The PDK used here is IHP SG13G2 with a modified .lib file: the timing, capacitance and power values were changed, while the .lef, .gds and wire RC files are unchanged. All results below are for the modified .lib, and differ from what the original PDK gives.

===== src/rtl/imem_responder_if.sv =====
// Fetch request/response channel between the IF stage (master) and the
// instruction-memory responder (slave), including the IF flush.
interface imem_responder_if;
  logic        req_valid;
  logic        req_ready;
  logic [31:0] req_addr;
  logic        flush;
  logic        rsp_valid;
  logic        rsp_ready;
  logic [31:0] rsp_instr;
  logic [31:0] rsp_addr;
  logic        rsp_err;

  modport master (
    output req_valid, req_addr, flush, rsp_ready,
    input  req_ready, rsp_valid, rsp_instr, rsp_addr, rsp_err
  );

  modport slave (
    input  req_valid, req_addr, flush, rsp_ready,
    output req_ready, rsp_valid, rsp_instr, rsp_addr, rsp_err
  );
endinterface


===== src/rtl/imem_responder.sv =====
// Instruction-memory responder: accepts fetches, waits LATENCY cycles, returns
// the word (or NOP on a bad address); flush cancels, load port programs memory.
//
// state  | meaning
// S_IDLE | no fetch outstanding, ready for a request
// S_WAIT | fetch accepted, wait counter running
// S_RESP | response registered and presented until handoff
module imem_responder #(
  parameter int          DEPTH_LOG2 = 6,
  parameter int          LATENCY    = 2,
  parameter logic [31:0] NOP        = 32'h00000013
) (
  input  logic                  clk,
  input  logic                  reset,
  imem_responder_if.slave       bus,
  input  logic                  ld_en,
  input  logic [DEPTH_LOG2-1:0] ld_addr,
  input  logic [31:0]           ld_data,
  output logic                  busy
);

  typedef enum logic [1:0] {S_IDLE, S_WAIT, S_RESP} state_t;

  localparam logic [2:0] LAT = 3'(LATENCY);

  state_t      state, state_nxt;
  logic [2:0]  cnt;
  logic [31:0] cap_addr;
  logic [31:0] rd_addr;
  logic        rd_err;
  logic        accept;
  logic        load_rsp;
  logic [31:0] rsp_instr_q;
  logic [31:0] rsp_addr_q;
  logic        rsp_err_q;

  logic [31:0] mem [2**DEPTH_LOG2];

  assign bus.req_ready = (state == S_IDLE) || ((state == S_RESP) && bus.rsp_ready) || bus.flush;
  assign accept        = bus.req_valid && bus.req_ready;

  // With zero wait states the accepted address is read in the same cycle.
  assign rd_addr  = accept ? bus.req_addr : cap_addr;
  assign rd_err   = (rd_addr[1:0] != 2'b00) || (rd_addr[31:DEPTH_LOG2+2] != '0);
  assign load_rsp = (state_nxt == S_RESP) && (accept || (state != S_RESP));

  always_comb begin
    state_nxt = state;
    if (accept) begin
      state_nxt = (LAT == 3'd0) ? S_RESP : S_WAIT;
    end else if (bus.flush) begin
      state_nxt = S_IDLE;
    end else begin
      case (state)
        S_WAIT:  if (cnt == 3'd1) state_nxt = S_RESP;
        S_RESP:  if (bus.rsp_ready) state_nxt = S_IDLE;
        default: state_nxt = state;
      endcase
    end
  end

  always_ff @(posedge clk or negedge reset) begin
    if (!reset) begin
      state       <= S_IDLE;
      cnt         <= 3'd0;
      cap_addr    <= 32'd0;
      rsp_instr_q <= 32'd0;
      rsp_addr_q  <= 32'd0;
      rsp_err_q   <= 1'b0;
    end else begin
      state <= state_nxt;
      if (accept) begin
        cnt      <= LAT;
        cap_addr <= bus.req_addr;
      end else if (state == S_WAIT) begin
        cnt <= cnt - 3'd1;
      end
      if (load_rsp) begin
        rsp_addr_q  <= rd_addr;
        rsp_err_q   <= rd_err;
        rsp_instr_q <= rd_err ? NOP : mem[rd_addr[DEPTH_LOG2+1:2]];
      end
    end
  end

  // Not reset; a same-edge write is seen by the next read, not this one.
  always_ff @(posedge clk) begin
    if (ld_en) mem[ld_addr] <= ld_data;
  end

  assign bus.rsp_valid = (state == S_RESP);
  assign bus.rsp_instr = rsp_instr_q;
  assign bus.rsp_addr  = rsp_addr_q;
  assign bus.rsp_err   = rsp_err_q;
  assign busy          = (state != S_IDLE);

endmodule

===== src/flat_wrapper.sv =====
// flat-port wrapper written by rule: the top's interface ports become plain ports
module imem_responder_flat 
#(
  parameter int          DEPTH_LOG2 = 6,
  parameter int          LATENCY    = 2,
  parameter logic [31:0] NOP        = 32'h00000013
)
  (clk, reset, ld_en, ld_addr, ld_data, busy, bus_req_valid, bus_req_addr, bus_flush, bus_rsp_ready, bus_req_ready, bus_rsp_valid, bus_rsp_instr, bus_rsp_addr, bus_rsp_err);
  imem_responder_if bus_i ();
  input  logic clk;
  input  logic reset;
  input  logic ld_en;
  input  logic [DEPTH_LOG2-1:0] ld_addr;
  input  logic [31:0] ld_data;
  output logic busy;
  input wire logic [$bits(bus_i.req_valid)-1:0] bus_req_valid;
  input wire logic [$bits(bus_i.req_addr)-1:0] bus_req_addr;
  input wire logic [$bits(bus_i.flush)-1:0] bus_flush;
  input wire logic [$bits(bus_i.rsp_ready)-1:0] bus_rsp_ready;
  output wire logic [$bits(bus_i.req_ready)-1:0] bus_req_ready;
  output wire logic [$bits(bus_i.rsp_valid)-1:0] bus_rsp_valid;
  output wire logic [$bits(bus_i.rsp_instr)-1:0] bus_rsp_instr;
  output wire logic [$bits(bus_i.rsp_addr)-1:0] bus_rsp_addr;
  output wire logic [$bits(bus_i.rsp_err)-1:0] bus_rsp_err;
  assign bus_i.req_valid = bus_req_valid;
  assign bus_i.req_addr = bus_req_addr;
  assign bus_i.flush = bus_flush;
  assign bus_i.rsp_ready = bus_rsp_ready;
  assign bus_req_ready = bus_i.req_ready;
  assign bus_rsp_valid = bus_i.rsp_valid;
  assign bus_rsp_instr = bus_i.rsp_instr;
  assign bus_rsp_addr = bus_i.rsp_addr;
  assign bus_rsp_err = bus_i.rsp_err;
  imem_responder #(.DEPTH_LOG2(DEPTH_LOG2), .LATENCY(LATENCY), .NOP(NOP)) u_core (.clk(clk), .reset(reset), .bus(bus_i), .ld_en(ld_en), .ld_addr(ld_addr), .ld_data(ld_data), .busy(busy));
endmodule

===== config.mk =====
export PLATFORM = ihp-sg13g2
export DESIGN_NAME = imem_responder_flat
export DESIGN_NICKNAME = d
export VERILOG_FILES = /design/src/rtl/imem_responder_if.sv /design/src/rtl/imem_responder.sv /design/src/flat_wrapper.sv
export SDC_FILE = /design/constraint.sdc
export NUM_CORES = 2
export LEC_CHECK = 0
export BUFFER_PORTS_ARGS = -buffer_cell sg13g2_buf_1
export CELL_PAD_IN_SITES_DETAIL_PLACEMENT = 0
export CELL_PAD_IN_SITES_GLOBAL_PLACEMENT = 2
export CORE_MARGIN = 24
export CORE_UTILIZATION = 25
export CTS_CLUSTER_SIZE = 4
export DETAILED_ROUTE_END_ITERATION = 10
export HOLD_SLACK_MARGIN = 0.03
export LIB_FILES = /design/modified/sg13g2_stdcell_typ_1p20V_25C.lib
export PLACE_DENSITY_LB_ADDON = 0.1
export SYNTH_ARGS = -nofsm -noshare
export SYNTH_HDL_FRONTEND = slang
export SYNTH_SLANG_ARGS = --single-unit

===== constraint.sdc =====
create_clock -name clk -period 8.02 [get_ports clk]
set_input_delay 0.401 -clock clk [delete_from_list [all_inputs] [get_ports clk]]
set_output_delay 0.401 -clock clk [all_outputs]
set_load 0.03 [all_outputs]

===== ihp-sg13g2_excerpts/config.mk =====
# Excerpt of ihp-sg13g2/config.mk
# The design's config.mk overrides what is set with ?=.
export DONT_USE_CELLS += \
sg13g2_lgcp_1 \
sg13g2_sighold \
sg13g2_slgcp_1 \
sg13g2_dfrbp_2
export IO_PLACER_V ?= Metal2
export IO_PLACER_H ?= Metal3
export MIN_ROUTING_LAYER    ?= Metal2
export MAX_ROUTING_LAYER    ?= Metal5

===== ihp-sg13g2_excerpts/tech.lef =====
# Excerpt of ihp-sg13g2/lef/sg13g2_tech.lef
LAYER Metal1
  TYPE ROUTING ;
  DIRECTION HORIZONTAL ;
  PITCH 0.42 ;
  WIDTH 0.16 ;
END Metal1
LAYER Metal2
  TYPE ROUTING ;
  DIRECTION VERTICAL ;
  PITCH 0.48 ;
  WIDTH 0.20 ;
END Metal2
LAYER Metal3
  TYPE ROUTING ;
  DIRECTION HORIZONTAL ;
  PITCH 0.42 ;
  WIDTH 0.20 ;
END Metal3
LAYER Metal4
  TYPE ROUTING ;
  DIRECTION VERTICAL ;
  PITCH 0.48 ;
  WIDTH 0.20 ;
END Metal4
LAYER Metal5
  TYPE ROUTING ;
  DIRECTION HORIZONTAL ;
  PITCH 0.42 ;
  WIDTH 0.20 ;
END Metal5
# Excerpt of ihp-sg13g2/lef/sg13g2_stdcell.lef
SITE CoreSite
  CLASS CORE ;
  SIZE 0.48 BY 3.78 ;
END CoreSite

===== ihp-sg13g2_excerpts/setRC.tcl =====
# Excerpt of ihp-sg13g2/setRC.tcl
# Resistance in kohm and capacitance in pF, per um of wire. Final timing uses extracted values instead.
set_layer_rc -layer Metal2 -resistance 2.53519E-03 -capacitance 1.69121E-04
set_layer_rc -layer Metal3 -resistance 1.54329E-03 -capacitance 1.82832E-04
set_layer_rc -layer Metal4 -resistance 6.31424E-04 -capacitance 1.66454E-04
set_layer_rc -layer Metal5 -resistance 6.84051E-04 -capacitance 8.57431E-05
set_wire_rc -signal -resistance 2.07259E-03 -capacitance 1.73072E-04
set_wire_rc -clock -resistance 2.48603E-03 -capacitance 1.44812E-04

===== ihp-sg13g2_excerpts/modified/cells.lib =====
/* modified .lib: these are not the original PDK's values */
/* An excerpt, not the whole library; the values are the modified ones that the flow read. Cells:
   for some kinds of gate, the type with the most instances after synthesis. Some cells of the worst
   setup path after layout are included. Delay tables are given for some arcs of that path, cut to
   the rows and columns near its slews and loads. Where several tables fit an arc's edges, the
   slowest sets its delay; tables that set no delay on this path are left out. Further tables are
   examples, with their first few index points only. Everything else is left out. */
/* /design/modified/sg13g2_stdcell_typ_1p20V_25C.lib (modified) */
library (sg13g2_stdcell_typ_1p20V_25C) {
  delay_model : table_lookup;
  capacitive_load_unit (1,pf);
  leakage_power_unit : "1pW";
  time_unit : "1ns";
  voltage_unit : "1V";
  input_threshold_pct_fall : 50;
  input_threshold_pct_rise : 50;
  nom_voltage : 1.2;
  output_threshold_pct_fall : 50;
  output_threshold_pct_rise : 50;
  slew_lower_threshold_pct_fall : 20;
  slew_lower_threshold_pct_rise : 20;
  slew_upper_threshold_pct_fall : 80;
  slew_upper_threshold_pct_rise : 80;
  power_lut_template (POWER_7x7ds1) {
    variable_1 : input_transition_time;
    variable_2 : total_output_net_capacitance;
  }
  lu_table_template (TIMING_DELAY_7x7ds1) {
    variable_1 : input_net_transition;
    variable_2 : total_output_net_capacitance;
  }
  power_lut_template (passive_POWER_7x1ds1) {
    variable_1 : input_transition_time;
  }
  cell (sg13g2_a221oi_1) {
    area : 14.5152;
    pin (Y) {
      direction : "output";
      function : "!((A1*A2)+(B1*B2)+C1)";
      timing () {
        related_pin : "C1";
        timing_sense : negative_unate;
        timing_type : combinational;
        when : "(!A1 * !A2 * B1 * !B2)";
        cell_fall (TIMING_DELAY_7x7ds1) {
          index_1 ("0.174, 0.3294, 0.6408");
          index_2 ("0.001, 0.0234, 0.039");
          values ( \
            "0.108448, 0.26919, 0.343607", \
            "0.13861, 0.359047, 0.454024", \
            "0.177997, 0.490152, 0.619764" \
          );
        }
      }
    }
    pin (A1) {
      direction : "input";
      capacitance : 0.00284789;
      rise_capacitance : 0.0028236;
      fall_capacitance : 0.00287218;
    }
    pin (A2) {
      direction : "input";
      capacitance : 0.00288237;
      rise_capacitance : 0.00292873;
      fall_capacitance : 0.00283602;
    }
    pin (B1) {
      direction : "input";
      capacitance : 0.00280755;
      rise_capacitance : 0.00279956;
      fall_capacitance : 0.00281554;
    }
    pin (B2) {
      direction : "input";
      capacitance : 0.00289977;
      rise_capacitance : 0.00296184;
      fall_capacitance : 0.0028377;
    }
    pin (C1) {
      direction : "input";
      capacitance : 0.00274166;
      rise_capacitance : 0.00281604;
      fall_capacitance : 0.00266729;
    }
  }
  cell (sg13g2_a22oi_1) {
    area : 10.8486;
    cell_leakage_power : 140.254;
    pin (Y) {
      direction : "output";
      function : "!((A1*A2)+(B1*B2))";
    }
    pin (A1) {
      direction : "input";
      capacitance : 0.00297947;
      rise_capacitance : 0.00295735;
      fall_capacitance : 0.00300158;
    }
    pin (A2) {
      direction : "input";
      capacitance : 0.00297186;
      rise_capacitance : 0.00302118;
      fall_capacitance : 0.00292256;
    }
    pin (B1) {
      direction : "input";
      capacitance : 0.00291636;
      rise_capacitance : 0.00304805;
      fall_capacitance : 0.00278467;
    }
    pin (B2) {
      direction : "input";
      capacitance : 0.00289477;
      rise_capacitance : 0.00295564;
      fall_capacitance : 0.00283392;
    }
  }
  cell (sg13g2_and4_1) {
    area : 14.5152;
    cell_leakage_power : 86.5881;
    pin (X) {
      direction : "output";
      function : "(A*B*C*D)";
      timing () {
        related_pin : "A";
        timing_sense : positive_unate;
        timing_type : combinational;
        cell_rise (TIMING_DELAY_7x7ds1) {
          index_1 ("0.0186, 0.0966");
          index_2 ("0.001, 0.0234");
          values ( \
            "0.186604, 0.322506", \
            "0.23593, 0.372957" \
          );
        }
      }
    }
    pin (A) {
      direction : "input";
      capacitance : 0.00184842;
      rise_capacitance : 0.00183799;
      fall_capacitance : 0.00185885;
    }
    pin (B) {
      direction : "input";
      capacitance : 0.00194672;
      rise_capacitance : 0.0019736;
      fall_capacitance : 0.00191982;
    }
    pin (C) {
      direction : "input";
      capacitance : 0.00194313;
      rise_capacitance : 0.00197728;
      fall_capacitance : 0.00190898;
    }
    pin (D) {
      direction : "input";
      capacitance : 0.00194934;
      rise_capacitance : 0.00199085;
      fall_capacitance : 0.00190782;
    }
  }
  cell (sg13g2_buf_1) {
    area : 7.2576;
    cell_leakage_power : 68.3965;
    pin (X) {
      direction : "output";
      function : "A";
      timing () {
        related_pin : "A";
        timing_sense : positive_unate;
        timing_type : combinational;
        cell_rise (TIMING_DELAY_7x7ds1) {
          index_1 ("0.0186, 0.0966, 0.174");
          index_2 ("0.001, 0.0234, 0.039");
          values ( \
            "0.0675932, 0.156828, 0.216092", \
            "0.112845, 0.20295, 0.26231", \
            "0.141152, 0.232259, 0.291506" \
          );
        }
      }
    }
    pin (A) {
      direction : "input";
      capacitance : 0.00158437;
      rise_capacitance : 0.00160491;
      fall_capacitance : 0.00156383;
    }
  }
  cell (sg13g2_dfrbpq_1) {
    area : 48.9888;
    cell_leakage_power : 377.782;
    pin (Q) {
      direction : "output";
      function : "IQ";
      timing () {
        related_pin : "CLK";
        timing_sense : non_unate;
        timing_type : rising_edge;
        cell_fall (TIMING_DELAY_7x7ds1) {
          index_1 ("0.0186, 0.0966, 0.174");
          index_2 ("0.001, 0.0234");
          values ( \
            "0.177428, 0.240486", \
            "0.220678, 0.283881", \
            "0.249754, 0.312923" \
          );
        }
      }
    }
    pin (CLK) {
      direction : "input";
      capacitance : 0.00268659;
      rise_capacitance : 0.00288027;
      fall_capacitance : 0.00246063;
      internal_power () {
        rise_power (passive_POWER_7x1ds1) {
          index_1 ("0.0186, 0.0966");
          values ( \
            "0.0110468, 0.0106605" \
          );
        }
      }
    }
    pin (D) {
      direction : "input";
      capacitance : 0.00137703;
      rise_capacitance : 0.00136724;
      fall_capacitance : 0.00138683;
    }
    pin (RESET_B) {
      direction : "input";
      capacitance : 0.00493406;
      rise_capacitance : 0.00494369;
      fall_capacitance : 0.00492603;
    }
    ff (IQ,IQN) {
      clear : "RESET_B'";
      clocked_on : "CLK";
      next_state : "D";
    }
  }
  cell (sg13g2_inv_1) {
    area : 5.4432;
    cell_leakage_power : 77.4939;
    pin (Y) {
      direction : "output";
      function : "!(A)";
      timing () {
        related_pin : "A";
        timing_sense : negative_unate;
        timing_type : combinational;
        cell_rise (TIMING_DELAY_7x7ds1) {
          index_1 ("0.0186, 0.0966");
          index_2 ("0.001, 0.0234, 0.039");
          values ( \
            "0.0261172, 0.107819, 0.162734", \
            "0.0505884, 0.161771, 0.218874" \
          );
        }
      }
    }
    pin (A) {
      direction : "input";
      capacitance : 0.0026954;
      rise_capacitance : 0.00274405;
      fall_capacitance : 0.00264677;
    }
  }
  cell (sg13g2_mux2_1) {
    area : 18.144;
    cell_leakage_power : 177.364;
    pin (X) {
      direction : "output";
      function : "(!S*A0)+(S*A1)";
      timing () {
        related_pin : "A0";
        timing_sense : positive_unate;
        timing_type : combinational;
        cell_rise (TIMING_DELAY_7x7ds1) {
          index_1 ("0.0186, 0.0966, 0.174");
          index_2 ("0.001, 0.0234");
          values ( \
            "0.0793178, 0.150218", \
            "0.114972, 0.186207", \
            "0.139235, 0.211366" \
          );
        }
      }
      internal_power () {
        related_pin : "S";
        rise_power (POWER_7x7ds1) {
          index_1 ("0.0186, 0.0966, 0.174");
          index_2 ("0.001, 0.0234");
          values ( \
            "0.00980291, 0.010214", \
            "0.00970426, 0.0100945", \
            "0.00967057, 0.00998431" \
          );
        }
      }
    }
    pin (A0) {
      direction : "input";
      capacitance : 0.00264152;
      rise_capacitance : 0.00268186;
      fall_capacitance : 0.00260118;
    }
    pin (A1) {
      direction : "input";
      capacitance : 0.00274038;
      rise_capacitance : 0.00278056;
      fall_capacitance : 0.0027002;
    }
    pin (S) {
      direction : "input";
      capacitance : 0.00479779;
      rise_capacitance : 0.00484176;
      fall_capacitance : 0.00475383;
    }
  }
  cell (sg13g2_nand2_1) {
    area : 7.2576;
    cell_leakage_power : 59.3093;
    pin (Y) {
      direction : "output";
      function : "!(A*B)";
      timing () {
        related_pin : "A";
        timing_sense : negative_unate;
        timing_type : combinational;
        cell_fall (TIMING_DELAY_7x7ds1) {
          index_1 ("0.3294, 0.6408");
          index_2 ("0.001, 0.0234");
          values ( \
            "0.130001, 0.401162", \
            "0.168851, 0.529971" \
          );
        }
      }
      internal_power () {
        related_pin : "B";
        rise_power (POWER_7x7ds1) {
          index_1 ("0.0186, 0.0966");
          index_2 ("0.001, 0.0234, 0.039");
          values ( \
            "0.0017647, 0.00189817, 0.00187584", \
            "0.00162669, 0.00177502, 0.00177972" \
          );
        }
      }
    }
    pin (A) {
      direction : "input";
      capacitance : 0.00196243;
      rise_capacitance : 0.0019908;
      fall_capacitance : 0.00193407;
    }
    pin (B) {
      direction : "input";
      capacitance : 0.00202512;
      rise_capacitance : 0.0021053;
      fall_capacitance : 0.00194494;
    }
  }
  cell (sg13g2_nand3_1) {
    area : 9.072;
    pin (Y) {
      direction : "output";
      function : "!(A*B*C)";
      timing () {
        related_pin : "A";
        timing_sense : negative_unate;
        timing_type : combinational;
        cell_fall (TIMING_DELAY_7x7ds1) {
          index_1 ("0.6408, 1.263");
          index_2 ("0.001, 0.0234");
          values ( \
            "0.219723, 0.626635", \
            "0.292728, 0.829784" \
          );
        }
      }
    }
    pin (A) {
      direction : "input";
      capacitance : 0.00195824;
      rise_capacitance : 0.0019827;
      fall_capacitance : 0.00193378;
    }
    pin (B) {
      direction : "input";
      capacitance : 0.00204645;
      rise_capacitance : 0.00211814;
      fall_capacitance : 0.00197477;
    }
    pin (C) {
      direction : "input";
      capacitance : 0.00202584;
      rise_capacitance : 0.00210817;
      fall_capacitance : 0.0019435;
    }
  }
  cell (sg13g2_nor2_1) {
    area : 7.2576;
    cell_leakage_power : 66.3388;
    pin (Y) {
      direction : "output";
      function : "!(A+B)";
    }
    pin (A) {
      direction : "input";
      capacitance : 0.00209807;
      rise_capacitance : 0.0020784;
      fall_capacitance : 0.00211773;
    }
    pin (B) {
      direction : "input";
      capacitance : 0.00201415;
      rise_capacitance : 0.00206501;
      fall_capacitance : 0.00196328;
    }
  }
  cell (sg13g2_nor4_1) {
    area : 10.8864;
    pin (Y) {
      direction : "output";
      function : "!(A+B+C+D)";
      timing () {
        related_pin : "A";
        timing_sense : negative_unate;
        timing_type : combinational;
        cell_rise (TIMING_DELAY_7x7ds1) {
          index_1 ("0.0186, 0.0966, 0.174");
          index_2 ("0.001, 0.0234");
          values ( \
            "0.180757, 0.596859", \
            "0.220211, 0.63753", \
            "0.246499, 0.667652" \
          );
        }
      }
    }
    pin (A) {
      direction : "input";
      capacitance : 0.00206086;
      rise_capacitance : 0.00203716;
      fall_capacitance : 0.00208455;
    }
    pin (B) {
      direction : "input";
      capacitance : 0.00207207;
      rise_capacitance : 0.00206577;
      fall_capacitance : 0.00207836;
    }
    pin (C) {
      direction : "input";
      capacitance : 0.00205091;
      rise_capacitance : 0.00206046;
      fall_capacitance : 0.00204135;
    }
    pin (D) {
      direction : "input";
      capacitance : 0.00195449;
      rise_capacitance : 0.00201788;
      fall_capacitance : 0.0018911;
    }
  }
  cell (sg13g2_o21ai_1) {
    area : 9.072;
    cell_leakage_power : 130.439;
    pin (Y) {
      direction : "output";
      function : "!((A1+A2)*B1)";
      timing () {
        related_pin : "B1";
        timing_sense : negative_unate;
        timing_type : combinational;
        when : "(!A1 * A2)";
        cell_rise (TIMING_DELAY_7x7ds1) {
          index_1 ("0.174, 0.3294, 0.6408");
          index_2 ("0.001, 0.0234");
          values ( \
            "0.0937685, 0.275175", \
            "0.120386, 0.362364", \
            "0.155665, 0.492393" \
          );
        }
      }
    }
    pin (A1) {
      direction : "input";
      capacitance : 0.00222522;
      rise_capacitance : 0.00228636;
      fall_capacitance : 0.00216409;
    }
    pin (A2) {
      direction : "input";
      capacitance : 0.0022048;
      rise_capacitance : 0.00232818;
      fall_capacitance : 0.00208142;
    }
    pin (B1) {
      direction : "input";
      capacitance : 0.00211836;
      rise_capacitance : 0.00217775;
      fall_capacitance : 0.00205896;
    }
  }
  cell (sg13g2_or2_1) {
    area : 9.072;
    cell_leakage_power : 98.8097;
    pin (X) {
      direction : "output";
      function : "(A+B)";
      timing () {
        related_pin : "A";
        timing_sense : positive_unate;
        timing_type : combinational;
        cell_rise (TIMING_DELAY_7x7ds1) {
          index_1 ("0.0186, 0.0966");
          index_2 ("0.001, 0.0234");
          values ( \
            "0.0958234, 0.20798", \
            "0.159002, 0.272048" \
          );
        }
      }
    }
    pin (A) {
      direction : "input";
      capacitance : 0.00180219;
      rise_capacitance : 0.00179529;
      fall_capacitance : 0.00180908;
    }
    pin (B) {
      direction : "input";
      capacitance : 0.0016769;
      rise_capacitance : 0.00171474;
      fall_capacitance : 0.00163905;
    }
  }
  cell (sg13g2_tiehi) {
    area : 7.2576;
    cell_leakage_power : 59.8081;
    pin (L_HI) {
      direction : "output";
      function : "1";
    }
  }
  cell (sg13g2_xnor2_1) {
    area : 14.5152;
    cell_leakage_power : 142.18;
    pin (Y) {
      direction : "output";
      function : "!(A^B)";
      timing () {
        related_pin : "A";
        timing_sense : non_unate;
        timing_type : combinational;
        cell_rise (TIMING_DELAY_7x7ds1) {
          index_1 ("0.0186, 0.0966");
          index_2 ("0.001, 0.0234, 0.039");
          values ( \
            "0.0723468, 0.247932, 0.367542", \
            "0.108977, 0.290715, 0.410809" \
          );
        }
      }
    }
    pin (A) {
      direction : "input";
      capacitance : 0.00365416;
      rise_capacitance : 0.00367574;
      fall_capacitance : 0.00363259;
    }
    pin (B) {
      direction : "input";
      capacitance : 0.0033074;
      rise_capacitance : 0.00332125;
      fall_capacitance : 0.00329356;
    }
  }
}

# results with the modified .lib
# == Word-level counts from Yosys, hierarchy flattened ==
# Memories as Yosys holds them, arrays and structs flattened.
# Index checks and enable logic that the tools add are counted.
# word_totals
input_bits,76
ram_bits,2048
elab_cells,36
ff_bits,102
mem_count,1
# mem_list
name,depth,width,rd,rd_ports_with_merged_regs,wr,line,rtl
u_core.mem,64,32,1,0,1,imem_responder.sv:37,logic [31:0] mem [2**DEPTH_LOG2];
# classes
reduce_logical,12
n_addsub,1
mux,11
eq_ne,5
# ops
operator,n
$mux 32,2
$reduce_bool 24->1,1
$mux 2,4
$mux 3,2
$reduce_bool 2->1,3
$eq 2x2->1 const B,2
$logic_or 1x1->1,4
$pmux 2 s2,1
$eq 3x1->1 const B,1
$logic_and 1x1->1,3
$sub 3x1->3 const B,1
$eq 2x1->1 const B,1
$logic_not 2->1,1
$mux 1,2
$ne 2x2->1 const B,1

# == Logic depth before layout (Yosys ltp) ==
# depth
word_depth,9
ltp_mapped,17
ltp_nobuf,10

# == Least setup slack after synthesis ==
# OpenSTA, ideal clock, no wires.
# synth_path
path_kind,input port to flip-flop
startpoint,in bus_flush
endpoint,"reg u_core.rsp_instr_q[25], in the netlist u_core.bus.rsp_instr[25]"
path_stages,16
setup_ns,0.156
arrival_ns,2.668
path_slack_ns,5.196
required_ns,7.864
cell_sequence,buf_4 -> inv_1 -> a221oi_1 -> buf_8 -> mux2_2 -> buf_8 -> inv_8 -> buf_16 -> buf_16 -> buf_8 -> buf_4 -> mux4_1 -> a221oi_1 -> nand2_1 -> nor4_2 -> o21ai_1
# synth_between
elab_chain_cells,6
elab_cells_between_ends,13
cone_classes,1 x eq/ne; 4 x mux; 7 x reduce/logical; 1 x memory
# synth_lines
item,line,rtl
start: declaration,flat_wrapper.sv:18,input wire logic [$bits(bus_i.flush)-1:0] bus_flush;
"parallel branches: the longest is 6 deep, another holds $mem_v2 64x32",-,
end signal: assignment,imem_responder.sv:81,rsp_instr_q <= rd_err ? NOP : mem[rd_addr[DEPTH_LOG2+1:2]];
end: declaration,imem_responder.sv:33,logic [31:0] rsp_instr_q;
# Parallel ways; which one is timed is not known.
# A chain may end at the register's enable or synchronous reset.

# == Worst setup path in the final report ==
# layout_path
startpoint,reg u_core.cap_addr[28]
endpoint,"reg u_core.rsp_instr_q[10], in the netlist u_core.bus.rsp_instr[10]"
# layout_between
elab_chain_cells,4
# layout_lines
item,line,rtl
start: declaration,imem_responder.sv:28,logic [31:0] cap_addr;
start signal: assignment,imem_responder.sv:74,cap_addr <= bus.req_addr;
$mux 32,-,
$reduce_bool 24->1,imem_responder.sv:44,assign rd_err = (rd_addr[1:0] != 2'b00) || (rd_addr[31:DEPTH_LOG2+2] != '0);
$logic_or 1x1->1,imem_responder.sv:44,
$mux 32,imem_responder.sv:81,
# No other way between the ends.

# == Use of the excerpt's cells after synthesis ==
# synth_cell_usage
lib_cell,n,area_um2
mux2_1,2357,42765.4
dfrbpq_1,2150,105325.9
nand2_1,751,5450.5
buf_1,583,4231.2
nand3_1,370,3356.6
nor2_1,198,1437.0
o21ai_1,188,1705.5
a22oi_1,73,791.9
inv_1,72,391.9
a221oi_1,61,885.4
nor4_1,29,315.7
or2_1,16,145.2
and4_1,15,217.7
xnor2_1,2,29.0
tiehi,1,7.3
other types (24),854,17672.3
total,7720,184728.6

# == Worst setup path after layout, arc by arc ==
# Loads are pin plus wire capacitance. Wire resistance can move a delay away from a plain table lookup.
# layout_path_start
path_kind,flip-flop to flip-flop
launch_clk_at_ns,0.7303
# layout_arcs
lib_cell,pins,edges,wire_delay_in_ns,input_transition_ns,fanout,output_load_pF,cell_delay_ns
dfrbpq_1,CLK to Q,rise to fall,0.0000,0.0258,2,0.0090,0.2040
nor4_1,A to Y,fall to rise,0.0001,0.0420,1,0.0119,0.3950
nand2_1,A to Y,rise to fall,0.0003,0.3881,2,0.0166,0.3380
nor4_2,C to Y,fall to rise,0.0006,0.2747,8,0.1391,1.5462
nand2_2,B to Y,rise to fall,0.0088,1.8524,7,0.1921,1.6727
nor2_2,B to Y,fall to rise,0.0250,1.2975,4,0.0939,1.1528
nand3_1,A to Y,rise to fall,0.0020,0.9830,1,0.0161,0.5813
o21ai_1,A2 to Y,fall to rise,0.0003,0.4801,1,0.0300,0.6811
a221oi_1,C1 to Y,rise to fall,0.0014,0.5698,1,0.0042,0.2101
o21ai_1,B1 to Y,fall to rise,0.0000,0.2599,1,0.0039,0.1362
# layout_capture
arrival_ns,7.6863
required_ns,8.5905
path_slack_ns,0.9042

# results with the modified .lib
==> flow_summary.ini <==
[place]
gp_congestion = 0.463
dp_slack_ns = 0.790
port_buffers = 143
hpwlAfterDp_mm = 471

[synthesis]
synth_cells = 7720
yosys_most_used_dff = dfrbpq_1
synth_comb_area_leader = multiplexers
synth_mux_area_frac = 0.279
ys_warn_count = 1
ys_seq_area_frac = 0.570
synth-compound-area-share = 0.0221
synthDistinctLibCells = 39
syn_area_um2 = 185000
synth_area_per_cell_um2 = 23.9
synth-xor-area-share = 0.000157
synth-simple-area-share = 0.0721
ys_ff_latch = 2150

[die]
start_util = 0.252
dieArea_um2 = 824000
io_pins = 144
dieHeight_um = 908
std_cell_rows = 226
n_tap_cell = 0
die_w_um = 908
coreArea_um2 = 734000

[setup_path]
required_ns = 8.59
worst-setup-path-type = reg2reg
cp_max_fo = 8
cp-end-kind = register
cp_data_arrival_time_ns = 7.69
startpoint_type = register

[clock_tree]
cts_sinks = 2150
cts_tree = built
cts_buffers = 735
clockBufferDepth = 5
clk_latency_ns = 0.75
cts.clk_slew.worst_paths_ns = 0.03
cts_root_buffer = buf_16
htree_levels = 7

[sta]
worst_pin_slew_ns = 2.21
setup_slack_ns = 0.904
hold_viol = 0
fin_crit_ns = 7.12
finalSetupViolations = 0
finalMaxSlewViolations = 0
timing.fmax_mhz = 141
tns_ns = 0
drv_fanout = 5
slew_headroom = 0.120
rsz0062_at_grt = no
period_share = 0.887
finalClockSkew_ns = 0.0318

[power_and_ir_drop]
peakVddDrop_v = 0.00275
power.leakage_nw = 32900
finalPower_mw = 38.7
power_density_nw_per_um2 = 165

[final_layout]
multiInputGateArea_um2 = 69100
final_layout_size_suffix_gt1_frac = 0.0816
area_growth_syn_to_layout_pct = 27.1
final_nets = 11000
fill_cells = 46400
final_util = 0.320
seqCellArea_um2 = 105000

[routing]
drt-metal2-wl_mm = 297
wirelength_mm = 621
first_pass_iters = 5
wl_metal3_mm = 317
viasPerCell = 6.09
route.metal4.wl_mm = 6.03
drtIter0Drc = 2939
drt-wirelength-per-cell_um = 56.5
ant_nets = 0
drc_errors = 0
vias = 66900

[run_status]
violations = fanout limit
outcome = finished with violations

[global_route]
grt_use_total = 0.0951
grt_pass1_wl_mm = 811
grt_antenna_before_repair = 35
grt_overflow = 0
grt_pass1_vias = 73400
grt_max_degree = 17

[flow_run]
maxCapViolations = 0

[worst_hold_path]
hold_path_class = in2reg
-- per-stage QoR --
step	cell area, µm²	hold slack, ns	std cells
5_1_grt	235000	0.0994	11000
3_3_place_gp	199000	0.337	10100
4_1_cts	235000	0.0868	11000
3_5_place_dp	199000	0.339	10100
6_report	235000	0.321	11000
2_1_floorplan	200000	0.326	9767
-- registers in the layout (all words and copies together) (netlist names) --
signal / flops
u_core.mem: 2048
u_core.bus.rsp_addr: 32
u_core.bus.rsp_err: 1
u_core.cap_addr: 32
u_core.cnt: 3
u_core.bus.rsp_instr: 32
u_core.state: 2
-- final timing paths --
kind,depth (start not counted),start,slack [ns],end
worst max register to register,9,u_core.cap_addr[28],0.90,u_core.bus.rsp_instr[10]
min in group asynchronous,1,reset,0.70,u_core.bus.rsp_instr[28]
worst min-delay path,2,ld_data[31],0.32,u_core.mem[34][31]
max in group asynchronous,4,reset,5.28,u_core.bus.rsp_instr[20]
worst min register to register,1,u_core.bus.rsp_addr[31],0.34,u_core.bus.rsp_addr[31]
worst max-delay path,9,u_core.cap_addr[28],0.90,u_core.bus.rsp_instr[10]
-- cells by family after synthesis --
group | Yosys count
buffers and inverters | 972
and+or+nand+nor | 1612
other | 1
DFF | 2150
AOI/OAI and AO/OA | 394
muxes | 2589
xor gates and xnor gates | 2
-- final cells by class --
class	count	share of cell area
repair buffers	1337	0.0445
clock buffers	761	0.147
inverters	76	0.00190
diodes	14	0.000325
multi-input cells	4597	0.294
flip-flops and latches	2150	0.449
clock inverters	2	0.0000464
tie cells	2048	0.0633
-- critical path, stage by stage, from the launching register on --
cell      delay, ns
dfrbpq_1       0.20
nor4_1         0.39
nand2_1        0.34
nor4_2         1.55
nand2_2        1.67
nor2_2         1.15
nand3_1        0.58
o21ai_1        0.68
a221oi_1       0.21
o21ai_1        0.14
-- placed cells by master (no fill, tap or decap) --
cell and count:
o21ai_1 188, nand2b_1 47, and2_1 14, or2_1 16, nand3_1 370, buf_2 109
inv_8 2, nor4_2 3, mux2_1 2357, buf_16 761, dlygate4sd3_1 60, nor3_1 50
nor4_1 29, dfrbpq_1 2150, a21oi_1 59, inv_2 1, nor2_1 191, a221oi_1 61
or3_1 5, inv_4 1, inv_1 74, nand2_1 751, nor2b_1 16, and4_1 15
xnor2_1 2, antennanp 14, nor2_2 14, nand3b_1 6, and3_1 5, mux2_2 1
mux4_1 231, a21o_1 13, buf_1 1168, or4_1 9, nand2_2 2, nand4_1 68
nand2b_2 1, a22oi_1 73, tiehi 2048
-- per-layer routing --
| metal | vias up | part of all wire | track usage |
|---|---|---|---|
| Metal5 | - | 0.00078 | 0.000355 |
| Metal4 | 33 | 0.0097 | 0.000298 |
| Metal3 | 677 | 0.51 | 0.178 |
| Metal2 | 32300 | 0.48 | 0.203 |
| Metal1 | 33900 | - | - |
-- synthesized netlist by cell type, types with 2 or more instances --
library cell  count  share of area
buf_8           145          0.019
buf_1           583          0.023
a22oi_1          73         0.0043
nor4_1           29         0.0017
nor3_1           50         0.0025
buf_4           104         0.0082
a21o_1           13        0.00089
a21oi_1          59         0.0029
nor4_2            3        0.00035
xnor2_1           2        0.00016
and4_1           15         0.0012
nand3_1         370          0.018
nand2_2           2        0.00012
buf_2            59         0.0029
or2_1            16        0.00079
and2_1           14        0.00069
nand2b_1         47         0.0023
nand3b_1          6        0.00041
buf_16            5         0.0012
a221oi_1         61         0.0048
mux2_1         2357           0.23
inv_1            72         0.0021
nor2b_1          16        0.00079
o21ai_1         188         0.0092
dfrbpq_1       2150           0.57
mux4_1          231          0.048
or3_1             5        0.00034
inv_8             2        0.00020
nand2_1         751          0.030
nor2_1          198         0.0078
or4_1             9        0.00071
nand4_1          68         0.0040
nor2_2            7        0.00041
and3_1            5        0.00034
-- report_power, final --
| part | internal (mW) | switching (mW) | total (mW) |
|---|---|---|---|
| combinational | 2.04 | 2.33 | 4.37 |
| clock | 13.0 | 4.34 | 17.4 |
| sequential | 16.5 | 0.476 | 16.9 |
| total | 31.5 | 7.15 | 38.7 |
-- timing repair --
action	4_1_cts	5_1_grt
setup endpoints to repair	0	0
hold buffers	60	0
setup buffers	0	0
gates resized for setup	0	0
hold endpoints to repair	208	0
(Power assumes the default switching activity.)
